### src/rtl/mash_pkg.sv
// Shared types and helpers for the MASH 1-1 modulator: DAC code type, reset code,
// and the carry-to-code mapping.
package mash_pkg;

  localparam int DATA_WIDTH_DEF = 16;

  typedef logic [1:0] dac_code_t;

  localparam dac_code_t DAC_CODE_ZERO = 2'd1;

  // y = c1 + c2 - c2_d lies in -1..+2, so code = y + 1 = c1 + c2 + (1 - c2_d).
  function automatic dac_code_t y_to_code(input logic c1, input logic c2, input logic c2_d);
    dac_code_t code;
    code = dac_code_t'({1'b0, c1}) + dac_code_t'({1'b0, c2}) + dac_code_t'({1'b0, ~c2_d});
    return code;
  endfunction

endpackage

### src/rtl/mash_acc_stage.sv
// First-order accumulator stage: combinational sum/carry of acc + addend,
// registered back into acc on each modulator tick (wraps modulo 2^DATA_WIDTH).
module mash_acc_stage
  import mash_pkg::*;
#(
  parameter int DATA_WIDTH = DATA_WIDTH_DEF
) (
  input  logic                  clk,
  input  logic                  rst_n,
  input  logic                  tick,
  input  logic [DATA_WIDTH-1:0] addend,
  output logic [DATA_WIDTH-1:0] sum,
  output logic                  carry
);

  logic [DATA_WIDTH-1:0] acc;
  logic [DATA_WIDTH:0]   total;

  assign total = {1'b0, acc} + {1'b0, addend};
  assign sum   = total[DATA_WIDTH-1:0];
  assign carry = total[DATA_WIDTH];

  always_ff @(posedge clk or negedge rst_n) begin
    if (!rst_n) begin
      acc <= '0;
    end else if (tick) begin
      acc <= sum;
    end
  end

endmodule

### src/rtl/axis_mash11_mod.sv
// MASH 1-1 delta-sigma modulator fed by an AXI-stream NCO sample stream through a
// 1-deep buffer; emits a 2-bit offset-binary DAC code once per OSR_DIV-cycle tick.
module axis_mash11_mod
  import mash_pkg::*;
#(
  parameter int DATA_WIDTH = DATA_WIDTH_DEF,
  parameter int OSR_DIV    = 1,
  parameter int UCNT_WIDTH = 16
) (
  input  logic                  aclk,
  input  logic                  arst_n,
  input  logic                  enable,
  input  logic [DATA_WIDTH-1:0] s_axis_data_tdata,
  input  logic                  s_axis_data_tvalid,
  output logic                  s_axis_data_tready,
  output logic [1:0]            dac_code,
  output logic                  dac_valid,
  output logic [UCNT_WIDTH-1:0] underrun_cnt
);

  localparam int             CNT_W    = (OSR_DIV > 1) ? $clog2(OSR_DIV) : 1;
  localparam logic [CNT_W-1:0] CNT_LAST = CNT_W'(OSR_DIV - 1);

  logic [DATA_WIDTH-1:0] sample_buf;
  logic [DATA_WIDTH-1:0] x_hold;
  logic [DATA_WIDTH-1:0] x;
  logic [DATA_WIDTH-1:0] s1;
  logic [DATA_WIDTH-1:0] s2_unused;
  logic                  buf_valid;
  logic                  accept;
  logic                  tick;
  logic                  c1;
  logic                  c2;
  logic                  c2_d;
  logic [CNT_W-1:0]      cnt;

  // tready comes straight from the buffer flag, never from tvalid.
  assign s_axis_data_tready = ~buf_valid;
  assign accept             = s_axis_data_tvalid & ~buf_valid;
  assign tick               = enable && (cnt == CNT_LAST);
  assign x                  = buf_valid ? sample_buf : x_hold;

  mash_acc_stage #(.DATA_WIDTH(DATA_WIDTH)) u_stage1 (
    .clk    (aclk),
    .rst_n  (arst_n),
    .tick   (tick),
    .addend (x),
    .sum    (s1),
    .carry  (c1)
  );

  // Stage 2 integrates the freshly computed s1 within the same tick.
  mash_acc_stage #(.DATA_WIDTH(DATA_WIDTH)) u_stage2 (
    .clk    (aclk),
    .rst_n  (arst_n),
    .tick   (tick),
    .addend (s1),
    .sum    (s2_unused),
    .carry  (c2)
  );

  // An underrun tick leaves tready high, so a sample may land on the same edge;
  // the load wins over the tick's clear and the sample waits for the next tick.
  always_ff @(posedge aclk or negedge arst_n) begin
    if (!arst_n) begin
      sample_buf <= '0;
      buf_valid  <= 1'b0;
    end else if (accept) begin
      sample_buf <= s_axis_data_tdata;
      buf_valid  <= 1'b1;
    end else if (tick) begin
      buf_valid  <= 1'b0;
    end
  end

  always_ff @(posedge aclk or negedge arst_n) begin
    if (!arst_n) begin
      cnt <= '0;
    end else if (enable) begin
      cnt <= tick ? '0 : cnt + CNT_W'(1);
    end
  end

  always_ff @(posedge aclk or negedge arst_n) begin
    if (!arst_n) begin
      x_hold    <= '0;
      c2_d      <= 1'b0;
      dac_code  <= DAC_CODE_ZERO;
      dac_valid <= 1'b0;
    end else begin
      dac_valid <= tick;
      if (tick) begin
        x_hold   <= x;
        c2_d     <= c2;
        dac_code <= y_to_code(c1, c2, c2_d);
      end
    end
  end

  always_ff @(posedge aclk or negedge arst_n) begin
    if (!arst_n) begin
      underrun_cnt <= '0;
    end else if (tick && !buf_valid && (underrun_cnt != '1)) begin
      underrun_cnt <= underrun_cnt + UCNT_WIDTH'(1);
    end
  end

endmodule
### config.mk
export PLATFORM = asap7
export DESIGN_NAME = axis_mash11_mod
export DESIGN_NICKNAME = d
export VERILOG_FILES = /design/src/rtl/mash_pkg.sv /design/src/rtl/mash_acc_stage.sv /design/src/rtl/axis_mash11_mod.sv
export SDC_FILE = /design/constraint.sdc
export NUM_CORES = 1
export LEC_CHECK = 0
export BUFFER_PORTS_ARGS = -buffer_cell BUFx2_ASAP7_75t_R
export CORE_ASPECT_RATIO = 2
export CORE_MARGIN = 3
export CORE_UTILIZATION = 40
export CORNER = TC
export DETAILED_ROUTE_END_ITERATION = 10
export SLEW_MARGIN = 20
export SYNTH_ARGS = -nofsm -noshare
export SYNTH_HDL_FRONTEND = slang
export SYNTH_SLANG_ARGS = --single-unit
### constraint.sdc
# times in ps, capacitances in fF
create_clock -name aclk -period 880 [get_ports aclk]
set_input_delay 88 -clock aclk [delete_from_list [all_inputs] [get_ports aclk]]
set_output_delay 88 -clock aclk [all_outputs]
set_load 2 [all_outputs]
* Word level (Yosys, flattened, before mapping)
Cells that the tools add are included.
Cells by class: $add $sub $neg 6, equality and inequality tests 1, mux-type cells 4, bitwise gates (word level) 4, reduce and logical (&&, ||, !) cells 5
Operator list (count):
- adder 16 x 16 -> 17 bit | 2
- adder 16 x 1 -> 16 bit, second input constant | 1
- two-way mux 16 bit | 1
- != test 16 bit, second input constant | 1
- logical AND 1 bit | 3
- two-way mux 1 bit | 3
- inverter 1 bit | 3
- adder 1 x 1 -> 2 bit | 1
- adder 2 x 1 -> 2 bit | 1
- nonzero test 2 bit | 1
- adder 1 bit, second input constant | 1
- bitwise AND 1 bit | 1
- zero test 1 bit | 1
Storage, ports and cells: bits in registers 86, input bits 20, output and inout port bits 20, logic and storage cells 30

* Logic depth before layout (Yosys ltp)
Gate-level depths: netlist (run 1).
depth after elaboration 5, mapped depth 21, depth with buffers taken out 19

* Modules after synthesis
A second synthesis (run 1) with hierarchy kept.
Second synthesis, totals: cell total of the unflattened synthesis 616, area, all modules 86.911 µm²
By module, submodules not included:
- mash_acc_stage | instances 2, cells an instance 185, area an instance 24.436 µm², sequential area each 6.065 µm²
- axis_mash11_mod | instances 1, cells an instance 246, area an instance 38.039 µm², sequential area each 20.470 µm²

* Worst setup path after synthesis (run 1)
OpenSTA, ideal clock, no wires.
path type register to register, start reg buf_valid, end reg dac_code[0], library setup time 18.8 ps, arrival time 741.4 ps, data required time 861.2 ps, path slack 119.7 ps, cell stages (with the launch flop) 22, path buffers 2, clock period less this slack 760.3 ps, cells stage by stage DFFASRHQNx1 > INVx3 > BUFx4f > BUFx2 > AO21x1 > OR2x2 > FAx1 > INVx1 > FAx1 > FAx1 > INVx1 > FAx1 > MAJx2 > OA221x2 > AO32x1 > OR3x1 > OA21x2 > OA22x2 > NAND2x1 > FAx1 > NAND2x1 > OA21x2
Between the ends: longest elaborated chain between the ends 5
Ends and longest elaborated chain:
- start, declared | RTL line axis_mash11_mod.sv:29 | logic buf_valid;
- start signal, assigned | RTL line axis_mash11_mod.sv:67 | buf_valid <= 1'b0;
- start signal, assigned | RTL line axis_mash11_mod.sv:70 | buf_valid <= 1'b1;
- start signal, assigned | RTL line axis_mash11_mod.sv:72 | buf_valid <= 1'b0;
- two-way mux 16 bit | RTL line axis_mash11_mod.sv:41 | assign x = buf_valid ? sample_buf : x_hold;
- adder 16 x 16 -> 17 bit | RTL line mash_acc_stage.sv:19 | assign total = {1'b0, acc} + {1'b0, addend};
- via s1[1] | RTL line axis_mash11_mod.sv:27 | logic [DATA_WIDTH-1:0] s1;
- adder 16 x 16 -> 17 bit | RTL line mash_acc_stage.sv:19
- via c2 | RTL line axis_mash11_mod.sv:33 | logic c2;
- adder 1 x 1 -> 2 bit | RTL line mash_pkg.sv:14 | code = dac_code_t'({1'b0, c1}) + dac_code_t'({1'b0, c2}) + dac_code_t'({1'b0, ~c2_d});
- adder 2 x 1 -> 2 bit | RTL line mash_pkg.sv:14
- end signal, assigned | RTL line axis_mash11_mod.sv:95 | dac_code <= y_to_code(c1, c2, c2_d);
- end, declared | RTL line axis_mash11_mod.sv:16 | output logic [1:0] dac_code,
The timed path passes the listed nets, and every way through them passes these cells. A chain may end at the register's enable or synchronous reset.

* Worst setup path in the final report (run 1)
Same ends and word-level chain as after synthesis.

==> results.toml, run 1 <==
[sta]
worstMarginPinSlew_ps = 225
period_minus_slack_ps = 754
hold_viol = 0
rsz0062_at_grt = "false"
maxSlewHeadroom = 0.298
period_share = 0.857
hold-worst-slack_ps = 30.3
fin_setup_tns_ps = 0
clock_skew_ps = 4.38
setup_violations = 0
fmax_mhz = 1330
drv_slew = 0

[yosys]
syn_avg_cell_area_um2 = 0.144
synth_cells = 659
yosysSeqAreaShare = 0.344
yosysTopAreaCell = "DFFASRHQNx1"
yosysWarnings = 1
ys_seq_elements = 86
yosys.area.top_type_share = 0.344
yosys.cell_types.count = 45
netlist_top_cells_area = "DFFASRHQNx1, XNOR2x2, AO21x1"
synth_area_um2 = 94.7

[critical_path]
endpoint_kind = "flop"
cp.buffers_inverters = 2
cp_cell_sequence = "AND2x2, AO21x1, OR2x2, FAx1, INVx1, FAx1, FAx1, INVx1, FAx1, MAJx2, OA221x2, AO32x1, OR3x1, OA21x2, OA22x2, NAND2x1, FAx1, NAND2x1, OA21x2"
start_kind = "flop"
cpMaxStageDelayCell = "DFFASRHQNx1"
required_ps = 920
cp.arrival_ps = 794
max_stage_delay_ps = 83
worstPathMaxFanout = 8
crit_type = "flop to flop"
critPathMostFrequentCell = "FAx1"
cp_top_family = "adder cells"

[floorplanning]
die_h_um = 27.8
num_io_pins = 40
die_w_um = 16.9
start_util = 0.411
die-area_um2 = 468
rows = 79
core_um2 = 230

[clock_network]
cts.sinks = 86
clk_pin_slew_ps = 18
cts_setup_buffers = 0
ctsHoldBuffers = 0
cts-resized-gates = 0
clockRootBuffer = "BUFx8"
cts_buffers = 9
clkLatencyLatePin_ps = 58
cts_tree = "built"
cts_max_level = 3
cts_buffer_depth = 2

[placed_design]
globalplace.congestion = 0.590
portBuffers = 39
dp_cells = 922
dp_hpwl_mm = 1.48

[job]
cap_violations = 0

[global_routing]
grt_pass1_vias = 6040
grt_max_degree = 68
grt_pass1_wl_mm = 3.02
grt.overflow.total = 0
grtUsageTotal = 0.0490

[finish]
layout.nets = 800
mostFrequentLayoutCells = "DFFASRHQNx1, TIEHIx1, AO21x1, AND2x2, XNOR2x2"
instances_no_fill = 938
drive_above_1_share = 0.367
synthToLayoutAreaGrowth_pct = 13.2
diodes = 0

[route]
route.detailed.drc = 0
routed_wl_mm = 1.88
first_pass_iters = 4
via_per_inst = 6.67
ant_nets = 0
vias = 6253
wl_per_cell_um = 2.01
drtIter0Drc = 138

[outcome]
status = "finished, final reports clean"

[min_path]
hold_path_class = "primary input to async pin"
==> through the flow <==
stage / utilization / cell area (µm²) / worst slack [ps]
after global placement: 0.453 / 104 / 142
after global routing: 0.465 / 107 / 101
after detailed placement: 0.453 / 104 / 125
after CTS: 0.465 / 107 / 123
final: 0.465 / 107 / 126
after floorplan: - / 98.4 / 120
==> path summary, 6_finish.rpt <==
kind / startpoint / to / slack, ps / depth (start not counted)
min in group aclk: enable / cnt$_DFFE_PN0P_ / 41 / 2
hold / removal: arst_n / sample_buf[13]$_DFFE_PN0P_ / 30 / 1
hold reg to reg: u_stage2.acc[15]$_DFFE_PN0P_ / u_stage2.acc[15]$_DFFE_PN0P_ / 59 / 1
max in group asynchronous: arst_n / u_stage2.acc[0]$_DFFE_PN0P_ / 713 / 2
setup reg to reg: buf_valid$_DFFE_PN0P_ / dac_code[0]$_DFFE_PN1P_ / 126 / 19
setup / recovery: buf_valid$_DFFE_PN0P_ / dac_code[0]$_DFFE_PN1P_ / 126 / 19
==> synthesized netlist by cell type, drive strengths merged <==
cell type and instances:
NOR3 3, XNOR2 66, AND3 14, AOI22 1, TIEHI 1, AOI21 20
AO31 1, OA22 2, AOI211 7, OR3 25, NAND3 1, AO21 64
OA221 1, OA31 6, OAI22 1, OAI21 14, AO221 5, OR5 7
INV 46, AO211 12, OA21 28, AND4 11, AO32 5, OA211 8
FA 5, XOR2 7, AO22 1, NOR2 44, AND5 2, DFFASRHQN 86
MAJ 23, NAND2 32, OR4 11, AND2 60, OR2 15, BUF 24
==> sequential cells by signal, indices dropped and copies added (netlist names) <==
register,flops
u_stage1.acc,16
u_stage2.acc,16
c2_d,1
cnt,1
sample_buf,16
dac_code,2
dac_valid,1
underrun_cnt,16
x_hold,16
buf_valid,1
==> layout make-up <==
class                      count  area, µm²
fill                        1213        123
multi-input combinational    502       58.0
sequential                    86       32.6
tap                          158       4.61
tie                           86       3.76
timing repair buffer          44       3.30
inverter                      46       2.06
clock buffer                  11       1.92
clock inverter                 5      0.904
==> worst register-to-register path: stages (launching register included) <==
cell and delay, ps:
DFFASRHQNx1 83, AND2x2 37, AO21x1 30, OR2x2 29
FAx1 49, INVx1 23, FAx1 33, FAx1 58
INVx1 38, FAx1 36, MAJx2 45, OA221x2 38
AO32x1 29, OR3x1 37, OA21x2 31, OA22x2 30
NAND2x1 17, FAx1 50, NAND2x1 20, OA21x2 25
==> metal layers <==
layer | vias to the layer above | global-route usage | wire (µm)
M6 | 0 | 0 | 0
M5 | 0 | 0.0145 | 49
M7 | - | 0 | 0
M1 | 2401 | - | -
M3 | 220 | 0.111 | 1030
M4 | 26 | 0.0240 | 173
M2 | 3606 | 0.0872 | 629
==> kinds of logic after synthesis <==
group	after synthesis	synth area share
buf+inv	70	0.0422
other cells	1	0.000462
fa+ha+maj	28	0.0427
xor+xnor	73	0.125
compound gates	176	0.224
simple gates	225	0.220
flops	86	0.344
Power of run 1 is left out: the tool's default activity adds up to more than one toggle a clock period on the data nets, which glitch-free logic cannot reach.
==> run 2: changes to the inputs <==
--- a/config.mk
+++ b/config.mk
@@ -5,12 +5,12 @@
 export SDC_FILE = /design/constraint.sdc
 export NUM_CORES = 1
 export LEC_CHECK = 0
-export BUFFER_PORTS_ARGS = -buffer_cell BUFx2_ASAP7_75t_R
 export CORE_ASPECT_RATIO = 2
 export CORE_MARGIN = 3
 export CORE_UTILIZATION = 40
 export CORNER = TC
 export DETAILED_ROUTE_END_ITERATION = 10
+export DONT_BUFFER_PORTS = 1
 export SLEW_MARGIN = 20
 export SYNTH_ARGS = -nofsm -noshare
 export SYNTH_HDL_FRONTEND = slang
==> results.toml, run 2 (synthesized netlist as in run 1, its figures left out) <==
[outcome]
status = "finished, final reports clean"

[global_routing]
grt_max_degree = 87
grt.overflow.total = 0
grt_pass1_vias = 5806
grt_pass1_wl_mm = 2.95
grtUsageTotal = 0.0485

[sta]
hold_viol = 0
rsz0062_at_grt = "false"
maxSlewHeadroom = 0.496
fin_setup_tns_ps = 0
drv_slew = 0
period_minus_slack_ps = 728
setup_violations = 0
worstMarginPinSlew_ps = 161
period_share = 0.828
fmax_mhz = 1370
clock_skew_ps = 3.80
layout_setup_ws_ps = 152

[route]
drtIter0Drc = 91
ant_nets = 0
dr_wl_m4_um = 198
wl_per_cell_um = 2.08
first_pass_iters = 4
route.detailed.drc = 0
wl_m2_um = 590
routed_wl_mm = 1.87
vias = 6088
wl_m3_mm = 1.03
top_layer_used = "M5"
via_per_inst = 6.77

[clock_network]
clkLatencyLatePin_ps = 57
cts_setup_buffers = 0
cts_max_level = 3
cts_buffers = 9
clockRootBuffer = "BUFx8"
cts-resized-gates = 0
clk_pin_slew_ps = 19
cts_tree = "built"
ctsHoldBuffers = 0
cts.sinks = 86
cts_buffer_depth = 2

[floorplanning]
die_h_um = 27.8
start_util = 0.411
num_io_pins = 40
core_um2 = 230
rows = 79
die-area_um2 = 468
die_w_um = 16.9

[critical_path]
worstPathMaxFanout = 8
cp.arrival_ps = 767
required_ps = 919
start_kind = "flop"
endpoint_kind = "flop"
crit_type = "flop to flop"
rr_worst_depth = 20

[placed_design]
dp_slack_ps = 153
dp_hpwl_mm = 1.45
globalplace.congestion = 0.578
portBuffers = 0

[finish]
fin_util = 0.451
diodes = 0
synthToLayoutAreaGrowth_pct = 9.70
mostFrequentLayoutCells = "DFFASRHQNx1, TIEHIx1, AO21x1, AND2x2, XNOR2x2"
layout.nets = 761
fillers = 1183
drive_above_1_share = 0.333

[min_path]
hold_path_class = "primary input to async pin"

[job]
cap_violations = 0
-- run 2: final timing paths --
path	from	end	slack, ps
max	buf_valid$_DFFE_PN0P_	dac_code[0]$_DFFE_PN1P_	152
min	arst_n	underrun_cnt[15]$_DFFE_PN0P_	7
max reg2reg	buf_valid$_DFFE_PN0P_	dac_code[0]$_DFFE_PN1P_	152
min reg2reg	u_stage2.acc[15]$_DFFE_PN0P_	u_stage2.acc[15]$_DFFE_PN0P_	59
max in group asynchronous	arst_n	u_stage2.acc[3]$_DFFE_PN0P_	831
min in group aclk	enable	cnt$_DFFE_PN0P_	22
-- run 2: worst max-delay path, stage by stage, from the launching register on --
cell and delay (ps):
DFFASRHQNx1 83, AND2x2 37, AO21x1 30, OR2x2 29
FAx1 47, INVx1 22, FAx1 33, FAx1 27
BUFx3 31, INVx1 19, FAx1 31, MAJx2 45
OA221x2 38, AO32x1 29, OR3x1 37, OA21x2 31
OA22x2 29, NAND2x1 17, FAx1 49, NAND2x1 20
OA21x2 25
-- run 2: metrics by stage --
step	hold slack, ps	cell area, µm²	instances
2_1_floorplan	56.6	98.4	744
3_3_place_gp	59.9	101	883
3_5_place_dp	59.7	101	883
4_1_cts	5.52	104	899
5_1_grt	2.67	104	899
6_report	6.54	104	899
-- run 2: layout make-up --
type / count / area, µm² / area share
clock buffer: 12 / 2.00 / 0.0192
clock inverter: 4 / 0.365 / 0.00351
timing repair buffer: 5 / 0.437 / 0.00421
sequential: 86 / 32.6 / 0.314
tie: 86 / 3.76 / 0.0362
tap: 158 / 4.61 / 0.0444
multi-input combinational: 502 / 58.0 / 0.559
inverter: 46 / 2.06 / 0.0198
-- run 2: metal layers --
layer	vias to the layer above	track usage
M1	2325	-
M7	-	0
M3	273	0.110
M2	3455	0.0844
M5	0	0.0141
M4	35	0.0257
M6	0	0
Power of run 2 is left out for the same reason.
==> run 3: changes to the inputs <==
--- a/config.mk
+++ b/config.mk
@@ -5,6 +5,7 @@
 export SDC_FILE = /design/constraint.sdc
 export NUM_CORES = 1
 export LEC_CHECK = 0
+export ABC_AREA = 1
 export CORE_ASPECT_RATIO = 2
 export CORE_MARGIN = 3
 export CORE_UTILIZATION = 40
==> constraint.sdc (replaced) <==
# times in ps, capacitances in fF
create_clock -name aclk -period 650 [get_ports aclk]
set_input_delay 65 -clock aclk [delete_from_list [all_inputs] [get_ports aclk]]
set_output_delay 65 -clock aclk [all_outputs]
set_load 2 [all_outputs]
==> results.toml, run 3 <==
[yosys]
yosysWarnings = 1
async_reset_ff_frac = 1.00
synth_area_um2 = 102
synth-main-ff-cell = "DFFASRHQNx1"
synth_cells = 823
yosysMostFrequentCell = "INVx1"
yosys.cell_types.count = 31
yosysSeqAreaShare = 0.321
yosysTopAreaCell = "DFFASRHQNx1"
ys_top_cells_by_count = "INVx1, NAND2x1, NOR2x1"
netlist_top_cells_area = "DFFASRHQNx1, NAND2x1, NOR2x1"
yosys.area.top_type_share = 0.321
syn_avg_cell_area_um2 = 0.124
ys_seq_elements = 86

[finish]
fin_util = 0.462
instances_no_fill = 1100
final_common_cell = "INVx1"
seq_area_um2 = 32.6
layout.nets = 956
drive_above_1_share = 0.187
diodes = 0
multi_input_area_um2 = 61.1
fillers = 1390
synthToLayoutAreaGrowth_pct = 13.0
mostFrequentLayoutCells = "INVx1, NOR2x1, NAND2x1, DFFASRHQNx1, TIEHIx1"
stdcell_area_um2 = 115

[job]
cap_violations = 0

[sta]
fin_setup_tns_ps = 0
setup_violations = 0
period_minus_slack_ps = 625
period_share = 0.961
fmax_mhz = 1600
drv_slew = 0
maxSlewHeadroom = 0.160
worstMarginPinSlew_ps = 269
hold_viol = 0
clock_skew_ps = 4.80

[floorplanning]
core_um2 = 249
num_io_pins = 40
die-area_um2 = 493
die_w_um = 17.3
rows = 82
die_h_um = 28.5
start_util = 0.409

[route]
route.detailed.drc = 0
dr_wl_m4_um = 160
drtIter0Drc = 146
vias = 6604
wl_m2_um = 646
via_per_inst = 6.00
wl_m3_mm = 1.25
routed_wl_mm = 2.11
first_pass_iters = 4
wl_per_cell_um = 1.92
ant_nets = 0

[global_routing]
grt_pass1_vias = 6467
grt_pass1_wl_mm = 3.30
grt_max_degree = 87
grtUsageTotal = 0.0523
grt.overflow.total = 0

[placed_design]
globalplace.congestion = 0.618
portBuffers = 0
dp_cells = 1063
post_dp_cell_area_um2 = 109
dp_hpwl_mm = 1.71

[critical_path]
required_ps = 691
crit_type = "flop to flop"
cp.arrival_ps = 665
endpoint_kind = "flop"
start_kind = "flop"
worstPathMaxFanout = 36

[pwr]
power_leakage_nw = 72.4
worst_ir_drop_vdd_mv = 4.14
p_per_area_nw_per_um2 = 13700

[clock_network]
clk_pin_slew_ps = 20
cts.sinks = 86
cts_max_level = 3
cts_buffer_depth = 2
cts_buffers = 9
cts_tree = "built"
clockRootBuffer = "BUFx8"
clkLatencyLatePin_ps = 59

[min_path]
hold_path_class = "primary input to async pin"

[outcome]
status = "finished, final reports clean"
[run 3: kinds of logic (layout without fill, tap and decap cells)]
group	after synthesis	count (layout)	synth area share
other	1	86	0.000430
DFF	86	86	0.321
AOI/OAI and AO/OA	218	218	0.231
xor gates and xnor gates	32	32	0.0505
and+or+nand+nor	316	316	0.299
buffers and inverters	161	189	0.0833
adders and majority gates	9	9	0.0152
[run 3: layout make-up]
cell class	instances	share of cell area
repair buffers	37	0.0318
flip-flops and latches	86	0.284
inverters	136	0.0530
clock inverters	7	0.0119
well taps	164	0.0416
clock buffers	9	0.0137
tie cells	86	0.0327
multi-input cells	575	0.532
[run 3: final timing paths]
kind,startpoint,endpoint,slack [ps],cells after the start
hold reg to reg,underrun_cnt[5]$_DFFE_PN0P_,underrun_cnt[5]$_DFFE_PN0P_,58,1
min in group aclk,s_axis_data_tdata[13],sample_buf[13]$_DFFE_PN0P_,8,1
setup reg to reg,buf_valid$_DFFE_PN0P_,dac_code[0]$_DFFE_PN1P_,25,23
hold / removal,arst_n,u_stage2.acc[6]$_DFFE_PN0P_,7,1
setup / recovery,buf_valid$_DFFE_PN0P_,dac_code[0]$_DFFE_PN1P_,25,23
max in group asynchronous,arst_n,dac_code[0]$_DFFE_PN1P_,495,1
[run 3: routing by layer]
layer,vias up,part of all wire,track usage
M7,-,0,0
M6,0,0,0
M5,0,0.026,0.0141
M4,41,0.076,0.0249
M3,179,0.59,0.126
M2,3685,0.31,0.0847
M1,2699,-,-
[run 3: per-stage QoR]
step	hold slack, ps	power [mW]	setup slack (ps)
2_1_floorplan	38.3	1.28	-1.02
3_3_place_gp	51.0	1.40	20.3
3_5_place_dp	50.9	1.41	18.2
4_1_cts	4.97	1.53	15.3
5_1_grt	3.85	1.65	-1.30
6_report	7.30	1.57	25.4
[run 3: timing repair]
| item | 4_1_cts | 5_1_grt |
|---|---|---|
| setup buffers | 0 | 19 |
| endpoints found under the setup margin | 0 | 1 |
| hold buffers | 2 | 0 |
| endpoints found under the hold margin | 87 | 0 |
[run 3: report_power, final]
part           total [mW]  switching, mW  internal (mW)  leakage, nW
combinational        1.17          0.672          0.493         54.3
sequential          0.284         0.0593          0.225         15.0
clock               0.123         0.0685         0.0548         3.14
total                1.57          0.800          0.773         72.4
[run 3: critical path, cell delays in order (launching register included)]
cell	delay [ps]
DFFASRHQNx1	69
BUFx3	33
BUFx12f	25
OR2x2	40
AOI21x1	24
NOR2x2	25
NAND2x2	25
NOR2x1	20
NAND2x2	23
NAND2x1	19
NAND2x1	20
AOI21x1	18
NOR2x1	22
NAND2x1	14
INVx1	12
AOI21x1	12
OAI21x1	21
NAND2x1	18
NAND2x1	19
AOI21x1	19
INVx2	13
FAx1	46
NAND2x1	16
OA21x2	26
Note: power is estimated with default switching activity, not from simulation.
